===== src/rtl/joint_pwmdir_nch.sv =====
// Multi-channel PWM/DIR joint driver: shared period counter, signed duty latched only at period boundaries.
// Latency: a command seen on the last period cycle drives PWM from the next cycle; reversals add DEADTIME with PWM low.
// Backpressure: none; commands that change between boundaries are ignored.
module joint_pwmdir_nch #(
    parameter int CHANNELS   = 4,
    parameter int PWM_PERIOD = 1000,
    parameter int DEADTIME   = 50,
    parameter int CMD_WIDTH  = 32
) (
    input  logic                          clk,
    input  logic                          rst,
    input  logic [CHANNELS-1:0]           jointEnable,
    input  logic [CHANNELS*CMD_WIDTH-1:0] jointDutyCmd,
    output logic [CHANNELS*CMD_WIDTH-1:0] jointFeedback,
    output logic [CHANNELS-1:0]           DIR,
    output logic [CHANNELS-1:0]           PWM
);
    localparam int CNTW = $clog2(PWM_PERIOD);
    localparam int DW   = $clog2(PWM_PERIOD + 1);
    localparam int DTW  = (DEADTIME > 1) ? $clog2(DEADTIME) : 1;
    localparam int CW1  = CMD_WIDTH + 1;

    typedef enum logic [1:0] {IDLE, RUN, DEAD} state_t;

    logic [CNTW-1:0]             cnt;
    logic [CNTW-1:0]             cnt_nxt;
    logic                        boundary;
    state_t                      st       [CHANNELS];
    logic [DW-1:0]               duty     [CHANNELS];
    logic [DTW-1:0]              dcnt     [CHANNELS];
    logic signed [CMD_WIDTH-1:0] fb       [CHANNELS];
    logic [DW-1:0]               cmd_mag  [CHANNELS];
    logic [CHANNELS-1:0]         dir_done;
    logic [CHANNELS-1:0]         cmd_nz;
    logic [CHANNELS-1:0]         cmd_pos;

    assign boundary = (cnt == CNTW'(PWM_PERIOD - 1));
    assign cnt_nxt  = boundary ? '0 : cnt + CNTW'(1);

    for (genvar g = 0; g < CHANNELS; g++) begin : g_ch
        logic signed [CMD_WIDTH-1:0] cmd;
        logic signed [CMD_WIDTH:0]   cmd_ext;
        logic        [CMD_WIDTH:0]   cmd_abs;

        assign cmd        = jointDutyCmd[g*CMD_WIDTH +: CMD_WIDTH];
        // One extra bit so negating the most negative command cannot overflow.
        assign cmd_ext    = {cmd[CMD_WIDTH-1], cmd};
        assign cmd_abs    = cmd[CMD_WIDTH-1] ? -cmd_ext : cmd_ext;
        assign cmd_nz[g]  = |cmd;
        assign cmd_pos[g] = ~cmd[CMD_WIDTH-1] & (|cmd);
        assign cmd_mag[g] = (cmd_abs > CW1'(PWM_PERIOD)) ? DW'(PWM_PERIOD) : cmd_abs[DW-1:0];
        assign jointFeedback[g*CMD_WIDTH +: CMD_WIDTH] = fb[g];
    end

    always_ff @(posedge clk or posedge rst) begin
        if (rst) begin
            cnt      <= '0;
            DIR      <= '0;
            PWM      <= '0;
            dir_done <= '0;
            for (int i = 0; i < CHANNELS; i++) begin
                st[i]   <= IDLE;
                duty[i] <= '0;
                dcnt[i] <= '0;
                fb[i]   <= '0;
            end
        end else begin
            cnt <= cnt_nxt;
            for (int i = 0; i < CHANNELS; i++) begin
                if (!jointEnable[i]) begin
                    st[i]       <= IDLE;
                    PWM[i]      <= 1'b0;
                    duty[i]     <= '0;
                    dcnt[i]     <= '0;
                    dir_done[i] <= 1'b0;
                    fb[i]       <= '0;
                end else if (st[i] == DEAD && !dir_done[i]) begin
                    // Dead-time still running: only the DIR flip can happen here, never a resample.
                    PWM[i] <= 1'b0;
                    if (DEADTIME == 0 || dcnt[i] == DTW'(DEADTIME - 1)) begin
                        DIR[i]      <= ~DIR[i];
                        dir_done[i] <= 1'b1;
                    end else begin
                        dcnt[i] <= dcnt[i] + DTW'(1);
                    end
                end else if (boundary) begin
                    dcnt[i]     <= '0;
                    dir_done[i] <= 1'b0;
                    if (!cmd_nz[i]) begin
                        st[i]   <= IDLE;
                        PWM[i]  <= 1'b0;
                        duty[i] <= '0;
                        fb[i]   <= '0;
                    end else if (cmd_pos[i] == DIR[i]) begin
                        st[i]   <= RUN;
                        PWM[i]  <= 1'b1;
                        duty[i] <= cmd_mag[i];
                        fb[i]   <= cmd_pos[i] ? CMD_WIDTH'(cmd_mag[i]) : -CMD_WIDTH'(cmd_mag[i]);
                    end else begin
                        st[i]   <= DEAD;
                        PWM[i]  <= 1'b0;
                        duty[i] <= '0;
                        fb[i]   <= '0;
                    end
                end else begin
                    PWM[i] <= (st[i] == RUN) && (DW'(cnt_nxt) < duty[i]);
                end
            end
        end
    end
endmodule

===== config.mk =====
export PLATFORM = ihp-sg13g2
export DESIGN_NAME = joint_pwmdir_nch
export DESIGN_NICKNAME = d
export VERILOG_FILES = /design/src/rtl/joint_pwmdir_nch.sv
export SDC_FILE = /design/constraint.sdc
export NUM_CORES = 1
export LEC_CHECK = 0
export ABC_AREA = 1
export BUFFER_PORTS_ARGS = -buffer_cell sg13g2_buf_2
export CORE_AREA = 18 18 218 221
export DETAILED_ROUTE_END_ITERATION = 8
export DIE_AREA = 0 0 236 239
export GPL_TIMING_DRIVEN = 0
export PLACE_DENSITY = 0.68
export SYNTH_ARGS = -nofsm -noshare
export SYNTH_HDL_FRONTEND = slang
export SYNTH_SLANG_ARGS = --single-unit

===== constraint.sdc =====
create_clock -name clk -period 4 [get_ports clk]
set_input_delay 0.4 -clock clk [delete_from_list [all_inputs] [get_ports clk]]
set_output_delay 0.4 -clock clk [all_outputs]
set_load 0.02 [all_outputs]

# ---- Word level (Yosys, flattened, before mapping)
# Index checks and enable logic that the tools add are counted.
dict set report totals {
  inputBits 134
  output_inout_bits 136
  reg_bits 222
  word_cells 247
}
dict set report classes {
  addsub 13
  bitwise_logic 12
  n_reduce_logical 32
  n_eq_ne 37
  magnitude_cmp 8
  mux 119
}
# cell count
set ops {}
lappend ops {{32-bit two-way mux} 24}
lappend ops {{10-bit two-way mux} 25}
lappend ops {{33-bit by 10-bit greater-than comparator with 1-bit output (second input constant)} 4}
lappend ops {{33-bit two-way mux} 4}
lappend ops {{32-bit negator with 33-bit output} 4}
lappend ops {{10-bit negator with 32-bit output} 4}
lappend ops {{32-bit OR reduction} 4}
lappend ops {{6-bit two-way mux} 13}
lappend ops {{10-bit < comparator} 4}
lappend ops {{2-bit two-way mux} 20}
lappend ops {{1-bit two-way mux} 33}
lappend ops {{6-bit by 1-bit adder with 6-bit output (second input constant)} 4}
lappend ops {{6-bit equality test (second input constant)} 4}
lappend ops {{2-bit AND reduction} 12}
lappend ops {{3-bit by 1-bit != test with 1-bit output (second input constant)} 4}
lappend ops {{3-bit by 2-bit != test with 1-bit output (second input constant)} 4}
lappend ops {{3-bit != test (second input constant)} 4}
lappend ops {{3-bit AND reduction} 4}
lappend ops {{10-bit by 1-bit adder with 10-bit output (second input constant)} 1}
lappend ops {{10-bit equality test (second input constant)} 1}
lappend ops {{2-bit by 1-bit equality test with 1-bit output (second input constant)} 4}
lappend ops {{2-bit equality test (second input constant)} 4}
lappend ops {{1-bit logical AND} 8}
lappend ops {{2-bit by 1-bit != test with 1-bit output (second input constant)} 4}
lappend ops {{other kinds (5)} 24}

# ---- Longest topological paths before layout
# Gate-level depths: netlist of run 1.
dict set report logic_depth {
  ltp_word 11
  depth_mapped 22
}

# ---- Worst setup path before layout of run 1
# Ideal clock, no wire load.
dict set report synth_path {
  kind {input to register}
  start {in jointDutyCmd[1]}
  end {reg fb, in the netlist jointFeedback[6]}
  path_buffers 0
  arrival_time_ns 2.045
  required_time_ns 3.874
  cell_stages 15
  slack_ns 1.828
  cell_sequence {nor3_2 -> nand4_1 -> nor2_2 -> nand3_1 -> inv_2 -> nand2_2 -> nor2b_2 -> nand3_1 -> nor4_2 -> nor2_2 -> xor2_1 -> nor3_2 -> inv_4 -> a21o_1 -> o21ai_1}
}
dict set report synth_via {
  elab_chain_len 11
  elab_cells_between_ends 14
  cone_classes {add/sub: 2; order compare: 1; eq/ne: 1; mux: 8; bitwise: 1; reduce/logical: 1}
}
# element line
set synth_lines {}
lappend synth_lines {{from (decl)} 13} ;# input logic [CHANNELS*CMD_WIDTH-1:0] jointDutyCmd,
lappend synth_lines {{32-bit negator with 33-bit output} 48} ;# assign cmd_abs = cmd[CMD_WIDTH-1] ? -cmd_ext : cmd_ext;
lappend synth_lines {{33-bit two-way mux} 48}
lappend synth_lines {{33-bit by 10-bit greater-than comparator with 1-bit output} 51} ;# assign cmd_mag[g] = (cmd_abs > CW1'(PWM_PERIOD)) ? DW'(PWM_PERIOD) : cmd_abs[DW-1:0];
lappend synth_lines {{10-bit two-way mux} 51}
lappend synth_lines {{10-bit negator with 32-bit output} 98} ;# fb[i] <= cmd_pos[i] ? CMD_WIDTH'(cmd_mag[i]) : -CMD_WIDTH'(cmd_mag[i]);
lappend synth_lines {{32-bit two-way mux} 98}
lappend synth_lines {{32-bit two-way mux} 94} ;# end else if (cmd_pos[i] == DIR[i]) begin
lappend synth_lines {{32-bit two-way mux (*)} 89} ;# if (!cmd_nz[i]) begin
lappend synth_lines {{32-bit two-way mux (*)} 86} ;# end else if (boundary) begin
lappend synth_lines {{32-bit two-way mux (*)} 77} ;# end else if (st[i] == DEAD && !dir_done[i]) begin
lappend synth_lines {{32-bit two-way mux (*)} 70} ;# if (!jointEnable[i]) begin
lappend synth_lines {{to (signal, indexed assignment)} 98}
lappend synth_lines {{to (decl)} 31} ;# logic signed [CMD_WIDTH-1:0] fb [CHANNELS];
# Mark *: on every way between the ends. The rest lies on a longest branch, timed or not. The select of a mux whose other input is x is not followed.
# A chain may end at the register's enable or synchronous reset.

# ---- Worst setup path after layout of run 1
dict set report layout_path {
  start {reg cnt[0]}
  end {reg duty[38] (netlist bit)}
}
dict set report layout_via {
  elab_chain_len 3
}
# element line
set layout_lines {}
lappend layout_lines {{from (decl)} 25} ;# logic [CNTW-1:0] cnt;
lappend layout_lines {{from (signal assigned)} 68} ;# cnt <= cnt_nxt;
lappend layout_lines {{10-bit equality test} 37} ;# assign boundary = (cnt == CNTW'(PWM_PERIOD - 1));
lappend layout_lines {{2-bit by 1-bit != test with 1-bit output (no source line)} --}
lappend layout_lines {{2-bit AND reduction (no source line)} --}
lappend layout_lines {{to (signal, indexed assignment)} 97} ;# duty[i] <= cmd_mag[i];
lappend layout_lines {{to (decl)} 29} ;# logic [DW-1:0] duty [CHANNELS];
# Every way passes these cells.

==> results of run 1 <==
==> worst paths after layout <==
check / slack [ps] / endpoint / from
worst max register to register: 1100 / duty[38]$_DFFE_PP0P_ / cnt[0]$_DFF_PP0_
worst min register to register: 290 / jointFeedback[100]$_DFFE_PP0P_ / jointFeedback[100]$_DFFE_PP0P_
worst min-delay path: 230 / duty[10]$_DFFE_PP0P_ / jointDutyCmd[64]
worst max-delay path: 1100 / duty[38]$_DFFE_PP0P_ / cnt[0]$_DFF_PP0_
max in group asynchronous: 2840 / cnt[8]$_DFF_PP0_ / rst
min in group asynchronous: 620 / duty[4]$_DFFE_PP0P_ / rst
==> metrics by stage <==
stage,setup slack (ps),area (µm²),instances,util,total power [mW]
after global placement,54.08,20180,1761,0.5044,2.118
after CTS,1014,22200,1883,0.5550,3.813
after detailed placement,937.9,20670,1828,0.5166,2.120
final,1104,22200,1883,0.5550,3.798
after global routing,764.7,22200,1883,0.5550,3.907
after floorplan,1103,17770,1495,-,2.011
==> layer usage <==
metal   up-vias  share of wire  GRT usage
Metal5        -        0.00052          0
Metal1     5604              -          -
Metal3      166           0.46     0.1630
Metal4        4          0.024  0.0009074
Metal2     4539           0.52     0.2287
==> cells by family after synthesis <==
kind of cell / count (synthesis) / synth area share
buffers and inverters: 328 / 0.1175
DFF: 134 / 0.3695
and+or+nand+nor: 757 / 0.3539
AOI/OAI and AO/OA: 229 / 0.1207
xor gates and xnor gates: 47 / 0.03840
==> cell usage after synthesis, types with 2 or more instances <==
| cell | instances |
|---|---|
| nor2b_1 | 23 |
| nand3b_1 | 9 |
| nand2_2 | 8 |
| a21oi_1 | 43 |
| nand2_1 | 325 |
| nor2_2 | 12 |
| nand2b_1 | 32 |
| nor3_1 | 38 |
| buf_2 | 2 |
| dfrbpq_1 | 134 |
| and3_1 | 2 |
| inv_4 | 2 |
| nor2b_2 | 5 |
| and2_1 | 7 |
| a22oi_1 | 19 |
| nor3_2 | 8 |
| buf_1 | 112 |
| nor2_1 | 138 |
| inv_1 | 201 |
| o21ai_1 | 158 |
| xor2_1 | 7 |
| buf_8 | 2 |
| nand2b_2 | 3 |
| or2_1 | 4 |
| xnor2_1 | 40 |
| inv_2 | 5 |
| buf_4 | 4 |
| nand4_1 | 29 |
| nor4_1 | 12 |
| a21o_1 | 9 |
| nand3_1 | 100 |
==> where the power goes <==
group          switching [mW]  total [mW]  internal [mW]
sequential            0.00439        1.83           1.82
combinational           0.169       0.282          0.112
clock                   0.501        1.69           1.19
total                   0.674        3.80           3.12
==> critical path, cell delays in order (launching register included) <==
cell and delay (ps):
dfrbpq_1 160, buf_1 170, nand2_1 120, nor2b_1 160, inv_1 80, nor4_1 840
nand2_1 250, nand2_1 70, buf_1 170, inv_1 130, buf_1 170, buf_2 120
buf_1 170, a21o_1 160
==> registers in the layout (all words and copies together) (netlist names) <==
register / count
duty: 40
jointFeedback: 40
dcnt: 24
cnt: 10
st: 8
DIR: 4
PWM: 4
dir_done: 4
==> cell type report <==
| type | instances | area [µm²] |
|---|---|---|
| multi-input combinational | 1033 | 9114 |
| buffer | 120 | 936.2 |
| inverter | 208 | 1152 |
| clock inverter | 6 | 32.66 |
| fill | 2403 | 17800 |
| clock buffer | 49 | 1504 |
| timing repair buffer | 333 | 2899 |
| sequential | 134 | 6565 |
==> layout by cell type, fill, tap and decap left out, types with 3 or more instances in the layout <==
cell type	synthesis	final
buf_16	0	16
nand2_1	325	325
nor4_1	12	12
o21ai_1	158	158
buf_2	2	268
or2_1	4	4
nand3_1	100	100
nor2b_2	5	5
nor2_2	12	12
nand3b_1	9	9
nand4_1	29	29
inv_2	5	5
nor2b_1	23	23
buf_8	2	35
dfrbpq_1	134	134
buf_1	112	179
inv_1	201	207
a22oi_1	19	19
buf_4	4	4
nor3_1	38	38
nor3_2	8	8
a21oi_1	43	43
nand2b_1	32	32
xnor2_1	40	40
and2_1	7	7
nand2b_2	3	3
a21o_1	9	9
nand2_2	8	8
xor2_1	7	7
nor2_1	138	138
==> results.md, run 1 <==
* Outcome: finished, violations left
* Failing checks: max-fanout violations
* Setup_tns at 0 ps
* Synthesis-to-finish area growth at 24.97%
* FMAX at 345.3 MHz
* Worst-Skew Late Latency at 370 ps
* Synth Net Count at 1629
* Post-CTS Hold Buffers at 0
* Final HPWL DP at 34460 µm
* Power Density at 171.0 nW/µm²
* Leakage at 1214 nW
* RePlAce Congestion at 0.5436
* Top-area cell type share of the netlist area at 0.3695
* Synthesized area per cell at 11.88 µm²
* Routed WL at 42530 µm
* Vias in the first global route at 10410
* Tap cells at 0
* DR WL Metal4 at 1008 µm
* Via Count at 10310
* Antenna Nets Post-Route at 0
* Detailed router's first-iteration violation count at 426
* Die Wd at 236 µm
* CTS tree: done
* DR WL/cell at 22.59 µm
* Pin slew with the least headroom to its limit at 1043 ps
* I/O pin count at 270
* FP Rows at 53
* HP Class: in2reg
* Data required, critical path at 4250 ps
* Worst hold stages at 3
* Synth Instances at 1495
* Post-CTS Setup Bufs at 0
* Ys Warns at 1
* Arrival time of the worst setup path at 3150 ps
* Tcrit/Tclk final at 0.7241
* Port buffer count at 266
* Initial antenna violation count at 0
* Clock skew at 5.863 ps
* Drt via density at 5.477
* Number of diodes at 0
* Fin. Hold Viols at 0
* First-pass iteration count of the detailed router at 4
* CP Capture Type: flop
* Gr ovfl total at 0
* R2R depth at 13
* Height of the die at 239 µm
* Clock sink count at 134
* Starting Density at 0.4441
* H-tree level count at 5
* Layout net count at 2013
* Maximum number of pins on one net before global-route repair at 17
* GRT Total Usage at 0.09674
* Type of origin of the critical path: flop
* Max IR drop VDD at 6.360 mV
* Detail Route Metal3 WL at 19560 µm
* RSZ-0062 raised after global routing: no
* Die area at 56400 µm²
* Seq/Total Area, Yosys at 0.3695
* WHS at 234.9 ps
* WS Path Type: reg2reg
* # DRC at 0
* CTS Buf Count at 49
* CTS clk-pin slew, worst paths at 30 ps
* Wire length of the first global-routing pass at 65820 µm
* Largest area contributor in the netlist: dfrbpq_1
* CP max FO at 8
* Max-fanout violation count at 1
* Synth area leaders: dfrbpq_1, nand2_1, o21ai_1, inv_1, nor2_1
* Yosys cell types at 33
* Clock buffer depth at 3
* Tmin final at 2896 ps
* CTS resizes at 0
* Cell Area, Synth at 17770 µm²
* Slew HR at 0.5841
* Layout cell share with drive strength beyond 1 at 0.1949
* Prevailing post-synth register cell: dfrbpq_1
* Max Slew Vio Count at 0
* Max_cap viols at 0
* Wl on Metal2 at 21940 µm
* Synth Register Bits at 134
* Final setup fails at 0
* Core area at 40000 µm²
* Root buffer cell: buf_8
Note: power is estimated with default switching activity, not from simulation.
==> run 2, diff against run 1 <==
Clock period 4 ns to 3 ns, I/O delays scaled along.
==> run 2 against run 1 <==
  * The flow still finishes with violations (max-fanout violations)
  * Final cell count unchanged
  * Clock skew about the same
  * First-iteration DRC count down 2.3%
  * Sequential power up 33%
  * Total power up 33%
  * Clock power up 34%
  * Utilization about the same
  * Critical path depth up 7
  * Sequential share of layout area about the same
  * Non-clock buffer count unchanged
==> results.md, run 2 (synthesized netlist as in run 1, its figures left out) <==
* Post-CTS Hold Buffers at 0 (unchanged)
* Core area at 40000 µm² (unchanged)
* Clock sink count at 134 (unchanged)
* Tap cells at 0 (unchanged)
* Wire length of the first global-routing pass at 65820 µm (unchanged)
* CP delay by family, top: simple AND/OR/NAND/NOR gates (unchanged)
* Crit-path slowest cell: nand4_1 (was nor4_1)
* Power Density at 228.0 nW/µm² (was 171.0 nW/µm²)
* Placed cells at 1828 (unchanged)
* Height of the die at 239 µm (unchanged)
* Layout cell share with drive strength beyond 1 at 0.1954 (was 0.1949)
* Synthesis-to-finish area growth at 25.03% (was 24.97%)
* Outcome: finished, violations left (unchanged)
* Clock skew at 5.570 ps (was 5.863 ps)
* Leakage at 1213 nW (was 1214 nW)
* Worst path cell trace: buf_2, nor2_2, nand4_1, nor3_2, nand3_1, nor3_1, nand3_1, nor2b_1, nand3_1, nand2_1, buf_2, buf_1, xnor2_1, nor2_1, nand2b_1, buf_4, buf_1, nor2_1, nand4_1, nand3_1 (was buf_1, nand2_1, nor2b_1, inv_1, nor4_1, nand2_1, nand2_1, buf_1, inv_1, buf_1, buf_2, buf_1, a21o_1)
* I/O pin count at 270 (unchanged)
* CP Capture Type: flop (unchanged)
* FP Rows at 53 (unchanged)
* Max IR drop VDD at 8.478 mV (was 6.360 mV)
* CP max FO at 8 (unchanged)
* Pin slew with the least headroom to its limit at 571.0 ps (was 1043 ps)
* Hold path start: jointDutyCmd[64] (unchanged)
* Max_cap viols at 0 (unchanged)
* RSZ-0062 raised after global routing: no (unchanged)
* Detailed router's first-iteration violation count at 416 (was 426)
* Final HPWL DP at 34460 µm (unchanged)
* Drt via density at 5.473 (was 5.477)
* CTS tree: done (unchanged)
* WS Path Type: in2reg (was reg2reg)
* Routed WL at 42570 µm (was 42530 µm)
* Root buffer cell: buf_8 (unchanged)
* Final setup fails at 0 (unchanged)
* RePlAce Congestion at 0.5436 (unchanged)
* # DRC at 0 (unchanged)
* Antenna Nets Post-Route at 0 (unchanged)
* Fin util at 0.5553 (was 0.5550)
* Die area at 56400 µm² (unchanged)
* Data required, critical path at 3250 ps (was 4250 ps)
* Starting Density at 0.4441 (unchanged)
* Largest stage delay, worst path at 230 ps (was 840 ps)
* Finished Layout Cells at 1883 (unchanged)
* Max-fanout violation count at 1 (unchanged)
* Clock buffer depth at 3 (unchanged)
* Vias in the first global route at 10410 (unchanged)
* Port buffer count at 266 (unchanged)
* Failing checks: max-fanout violations (unchanged)
* WHS at 134.2 ps (was 234.9 ps)
* Tcrit/Tclk final at 0.8660
* Post-CTS Setup Bufs at 0 (unchanged)
* First-pass iteration count of the detailed router at 4 (unchanged)
* Arrival time of the worst setup path at 2850 ps (was 3150 ps)
* Worst-Skew Late Latency at 370 ps (about the same)
* Critical path origin: jointDutyCmd[65] (was cnt[0]$_DFF_PP0_)
* Fin. Hold Viols at 0 (unchanged)
* Most frequent cells in the layout: nand2_1, buf_2, inv_1 (unchanged)
* Layout net count at 2013 (unchanged)
* Max Slew Vio Count at 0 (unchanged)
* R2R Path Start: cnt[0]$_DFF_PP0_ (unchanged)
* Tmin final at 2598 ps
* HP Class: in2reg (unchanged)
* Gr ovfl total at 0 (unchanged)
* GRT Total Usage at 0.09674 (unchanged)
* DR WL/cell at 22.61 µm (was 22.59 µm)
* Die Wd at 236 µm (unchanged)
* Area after DPL at 20670 µm² (unchanged)
* Most used cell, CP: nand3_1 (was buf_1)
* CTS clk-pin slew, worst paths at 30 ps (about the same)
* Design area at 22210 µm² (was 22200 µm²)
* Maximum number of pins on one net before global-route repair at 17 (unchanged)
* Slew HR at 0.7723 (was 0.5841)
* Final worst slack at 402.1 ps (was 1104 ps)
* Pre-CTS setup slack at 37.44 ps (was 937.9 ps)
* H-tree level count at 5 (unchanged)
* Initial antenna violation count at 0 (unchanged)
* Commonest non-fill, non-tap cell in the layout: nand2_1 (unchanged)
* Number of diodes at 0 (unchanged)
* CP bufs+invs at 5 (was 7)
* CTS Buf Count at 49 (unchanged)
* Via Count at 10310 (about the same)
* FMAX at 384.9 MHz
* Type of origin of the critical path: primary input (was flop)
run 2: cell types whose count changed in the layout (fill, tap and decap cells not counted):
cell	before	now
nor4_1	12	11
nor4_2	1	2
run 2: worst paths after layout:
kind | slack, ps | to | cells past startpoint
min in group asynchronous | 520 | duty[4]$_DFFE_PP0P_ | 4
worst min register to register | 290 | jointFeedback[100]$_DFFE_PP0P_ | 2
worst max-delay path | 400 | jointFeedback[73]$_DFFE_PP0P_ | 20
max in group asynchronous | 1950 | duty[29]$_DFFE_PP0P_ | 6
worst max register to register | 480 | duty[38]$_DFFE_PP0P_ | 13
worst min-delay path | 130 | duty[10]$_DFFE_PP0P_ | 3
run 2: through the flow:
step | total power [mW] | TNS [ps]
after floorplan | 2.681 | 0
after global placement | 2.824 | -104230
after detailed placement | 2.827 | 0
after CTS | 5.084 | 0
after global routing | 5.210 | 0
final | 5.066 | 0
run 2: layout make-up:
| class | instances | area, µm² |
|---|---|---|
| timing repair buffer | 333 | 2899 |
| sequential | 134 | 6565 |
| clock inverter | 6 | 32.66 |
| clock buffer | 49 | 1504 |
| inverter | 208 | 1152 |
| buffer | 120 | 936.2 |
| multi-input combinational | 1033 | 9125 |
| fill | 2403 | 17790 |
run 2: worst register-to-register path: stages, from the launching register on:
cell      delay [ps]
dfrbpq_1         160
buf_1            170
nand2_1          120
nor2b_1          160
inv_1            100
nor4_2           500
nand2_1          200
nand2_1           60
buf_1            170
inv_1            130
buf_1            170
buf_2            120
buf_1            180
a21o_1           160
run 2: power by group:
part	switching [mW]	internal, mW	total [mW]
clock	0.670	1.58	2.26
sequential	0.00586	2.43	2.44
combinational	0.225	0.150	0.375
total	0.901	4.16	5.07
run 2: metal layers:
layer	GRT usage	up-vias	wire length (µm)
Metal1	-	5602	-
Metal5	0	-	0
Metal3	0.1630	162	19500
Metal2	0.2287	4541	22150
Metal4	0.0009074	0	918
run 2: timing repair:
action / 4_1_cts / 5_1_grt
gates resized for setup: 0 / 1
endpoints found under the hold margin: 0 / 0
setup endpoints to repair: 0 / 8
==> run 3, diff against run 2 <==
--- a/config.mk
+++ b/config.mk
@@ -8,7 +8,7 @@
 export ABC_AREA = 1
 export BUFFER_PORTS_ARGS = -buffer_cell sg13g2_buf_2
-export CORE_AREA = 18 18 218 221
+export CORE_AREA = 20 20 220 223
 export DETAILED_ROUTE_END_ITERATION = 8
-export DIE_AREA = 0 0 236 239
+export DIE_AREA = 0 0 240 243
 export GPL_TIMING_DRIVEN = 0
 export PLACE_DENSITY = 0.68
==> constraint.sdc (replaced) <==
create_clock -name clk -period 3 [get_ports clk]
set_input_delay 0.9 -clock clk [delete_from_list [all_inputs] [get_ports clk]]
set_output_delay 0.9 -clock clk [all_outputs]
set_load 0.02 [all_outputs]
==> run 3 against run 2 <==
  * The flow still finishes with violations (max-fanout violations)
  * Total power is essentially flat
  * Critical path type unchanged
  * Clock skew grew 10 ps
  * Final cell count grew 1.1%
  * Utilization grew 1.5 points
  * Clock power is essentially flat
  * Sequential share of layout area shrank 0.23 points
  * Worst hold slack gained 150 ps
  * Count of clock-buffer cells in the layout is the same
  * Die area grew 3.4%
  * Setup slack lost 250 ps
  * Sequential cell count is the same
  * Largest cell class unchanged
  * Routed wire length grew 3.9%
==> results.md, run 3 (synthesized netlist as in run 1, its figures left out) <==
* Outcome: finished, violations left (unchanged)
* Failing checks: max-fanout violations (unchanged)
* R2R Path Start: cnt[0]$_DFF_PP0_ (unchanged)
* Commonest non-fill, non-tap cell in the layout: nand2_1 (unchanged)
* Clock buffer depth at 3 (unchanged)
* Tap cells at 0 (unchanged)
* Fin. Hold Viols at 0 (unchanged)
* Tmin final at 2844 ps (was 2598 ps)
* CTS clk-pin slew, worst paths at 30 ps (about the same)
* Detail Route Metal3 WL at 20400 µm (was 19500 µm)
* Height of the die at 243 µm (was 239 µm)
* H-tree level count at 5 (unchanged)
* WS Path Type: in2reg (unchanged)
* Die area at 58320 µm² (was 56400 µm²)
* Max Slew Vio Count at 0 (unchanged)
* Type of origin of the critical path: primary input (unchanged)
* Initial antenna violation count at 0 (unchanged)
* CP Capture Type: flop (unchanged)
* Worst Hold Path EP: dcnt[11]$_DFFE_PP0P_ (was duty[10]$_DFFE_PP0P_)
* R2R setup slack at 490 ps (was 480 ps)
* Slew HR at 0.7996 (was 0.7723)
* Pin slew with the least headroom to its limit at 502.4 ps (was 571.0 ps)
* Hold path start: dcnt[11]$_DFFE_PP0P_ (was jointDutyCmd[64])
* Setup_tns at 0 ps (unchanged)
* Max-fanout violation count at 1 (unchanged)
* Max IR drop VDD at 14.90 mV (was 8.478 mV)
* Via Count at 10510 (was 10310)
* CP delay by family, top: simple AND/OR/NAND/NOR gates (unchanged)
* Largest stage delay, worst path at 180 ps (was 230 ps)
* CP bufs+invs at 4 (was 5)
* DR WL Metal4 at 1111 µm (was 918 µm)
* Maximum number of pins on one net before global-route repair at 17 (unchanged)
* Leakage at 1160 nW (was 1213 nW)
* Core area at 39250 µm² (was 40000 µm²)
* Final setup fails at 0 (unchanged)
* Wl on Metal2 at 22740 µm (was 22150 µm)
* R2R depth at 13 (unchanged)
* Routed WL at 44250 µm (was 42570 µm)
* Most frequent cells in the layout: nand2_1, buf_2, inv_1 (unchanged)
* Wire length of the first global-routing pass at 68350 µm (was 65820 µm)
* First-pass iteration count of the detailed router at 5 (was 4)
* Clock sink count at 134 (unchanged)
* Die Wd at 240 µm (was 236 µm)
* Tcrit/Tclk final at 0.9480 (was 0.8660)
* Layout cell share with drive strength beyond 1 at 0.1997 (was 0.1954)
* Clock skew at 15.89 ps (was 5.570 ps)
* Vias in the first global route at 10490 (was 10410)
* Crit-path slowest cell: nand4_1 (unchanged)
* Pwr Total at 5.069 mW (was 5.066 mW)
* DR WL/cell at 23.25 µm (was 22.61 µm)
* Worst path cell trace: buf_2, nor2_2, nand4_1, nor2b_1, inv_1, nor2_2, nand3_1, nor3_2, nand2_2, nor2_1, nor2b_1, a21oi_1, nand3_1, nor2_1, nand2_2, buf_4, buf_1, o21ai_1, nand2_1, nand2_1, o21ai_1 (was buf_2, nor2_2, nand4_1, nor3_2, nand3_1, nor3_1, nand3_1, nor2b_1, nand3_1, nand2_1, buf_2, buf_1, xnor2_1, nor2_1, nand2b_1, buf_4, buf_1, nor2_1, nand4_1, nand3_1)
* FP Rows at 52 (was 53)
* I/O pin count at 270 (unchanged)
* CP max FO at 8 (unchanged)
* Reg-to-reg endpoint: duty[30]$_DFFE_PP0P_ (was duty[38]$_DFFE_PP0P_)
* CTS Buf Count at 49 (unchanged)
* Data required, critical path at 3250 ps (about the same)
* # DRC at 0 (unchanged)
* Post-CTS Hold Buffers at 0 (unchanged)
* FMAX at 351.6 MHz (was 384.9 MHz)
* Power Density at 226.4 nW/µm² (was 228.0 nW/µm²)
* Drt via density at 5.521 (was 5.473)
* Synthesis-to-finish area growth at 26.03% (was 25.03%)
* Layout net count at 2033 (was 2013)
* Gr ovfl total at 0 (unchanged)
* Worst hold stages at 1 (was 3)
* RePlAce Congestion at 0.5925 (was 0.5436)
* CTS tree: done (unchanged)
* Port buffer count at 266 (unchanged)
* Number of diodes at 0 (unchanged)
* Final HPWL DP at 35600 µm (was 34460 µm)
* Detailed router's first-iteration violation count at 454 (was 416)
* Max_cap viols at 0 (unchanged)
* HP Class: reg2reg (was in2reg)
* Arrival time of the worst setup path at 3090 ps (was 2850 ps)
* Worst-Skew Late Latency at 380 ps (was 370 ps)
* Antenna Nets Post-Route at 0 (unchanged)
* GRT Total Usage at 0.09887 (was 0.09674)
* Starting Density at 0.4527 (was 0.4441)
* Root buffer cell: buf_8 (unchanged)
==> run 3: metal layers <==
metal,vias up,part of all wire,GRT usage
Metal5,-,0,0
Metal4,0,0.025,0.0006784
Metal3,200,0.46,0.1655
Metal2,4666,0.51,0.2373
Metal1,5641,-,-
==> run 3: worst max-delay path by stage <==
stage / start / to / cells past startpoint
4_1_cts: jointDutyCmd[34] / jointFeedback[36]$_DFFE_PP0P_ / 23
3_5_place_dp: jointDutyCmd[34] / jointFeedback[36]$_DFFE_PP0P_ / 23
5_1_grt: jointDutyCmd[34] / jointFeedback[36]$_DFFE_PP0P_ / 24
3_3_place_gp: jointDutyCmd[65] / jointFeedback[73]$_DFFE_PP0P_ / 18
6_report: jointDutyCmd[97] / jointFeedback[103]$_DFFE_PP0P_ / 21
2_1_floorplan: jointDutyCmd[1] / jointFeedback[6]$_DFFE_PP0P_ / 15
==> run 3: power breakdown <==
part / total [mW] / internal [mW] / switching, mW
combinational: 0.378 / 0.150 / 0.228
sequential: 2.44 / 2.43 / 0.00607
clock: 2.25 / 1.58 / 0.670
total: 5.07 / 4.16 / 0.904
==> run 3: what timing repair did <==
action,in CTS,in global routing
setup endpoints to repair,1,40
gates resized for setup,0,10
setup buffers,1,20
pin swaps,0,11
endpoints found under the hold margin,0,0
==> run 3: layout make-up <==
cell class | count | area [µm²]
plain buffers | 120 | 936.2
repair buffers | 353 | 3055
clock buffers | 49 | 1504
inverters | 208 | 1156
clock inverters | 6 | 32.66
flip-flops and latches | 134 | 6565
fillers | 2335 | 16860
multi-input cells | 1033 | 9143
==> run 3: through the flow <==
| stage | worst slack, ps | utilization | area, µm² | hold slack, ps | instances |
|---|---|---|---|---|---|
| floorplan | 328.3 | - | 17770 | 263.0 | 1495 |
| global placement | -218.5 | 0.5142 | 20180 | 277.8 | 1761 |
| detailed placement | -370.4 | 0.5264 | 20660 | 280.3 | 1827 |
| CTS | 3.401 | 0.5657 | 22200 | 287.8 | 1883 |
| global route | -33.10 | 0.5705 | 22390 | 300.6 | 1903 |
| finish | 156.0 | 0.5705 | 22390 | 284.2 | 1903 |
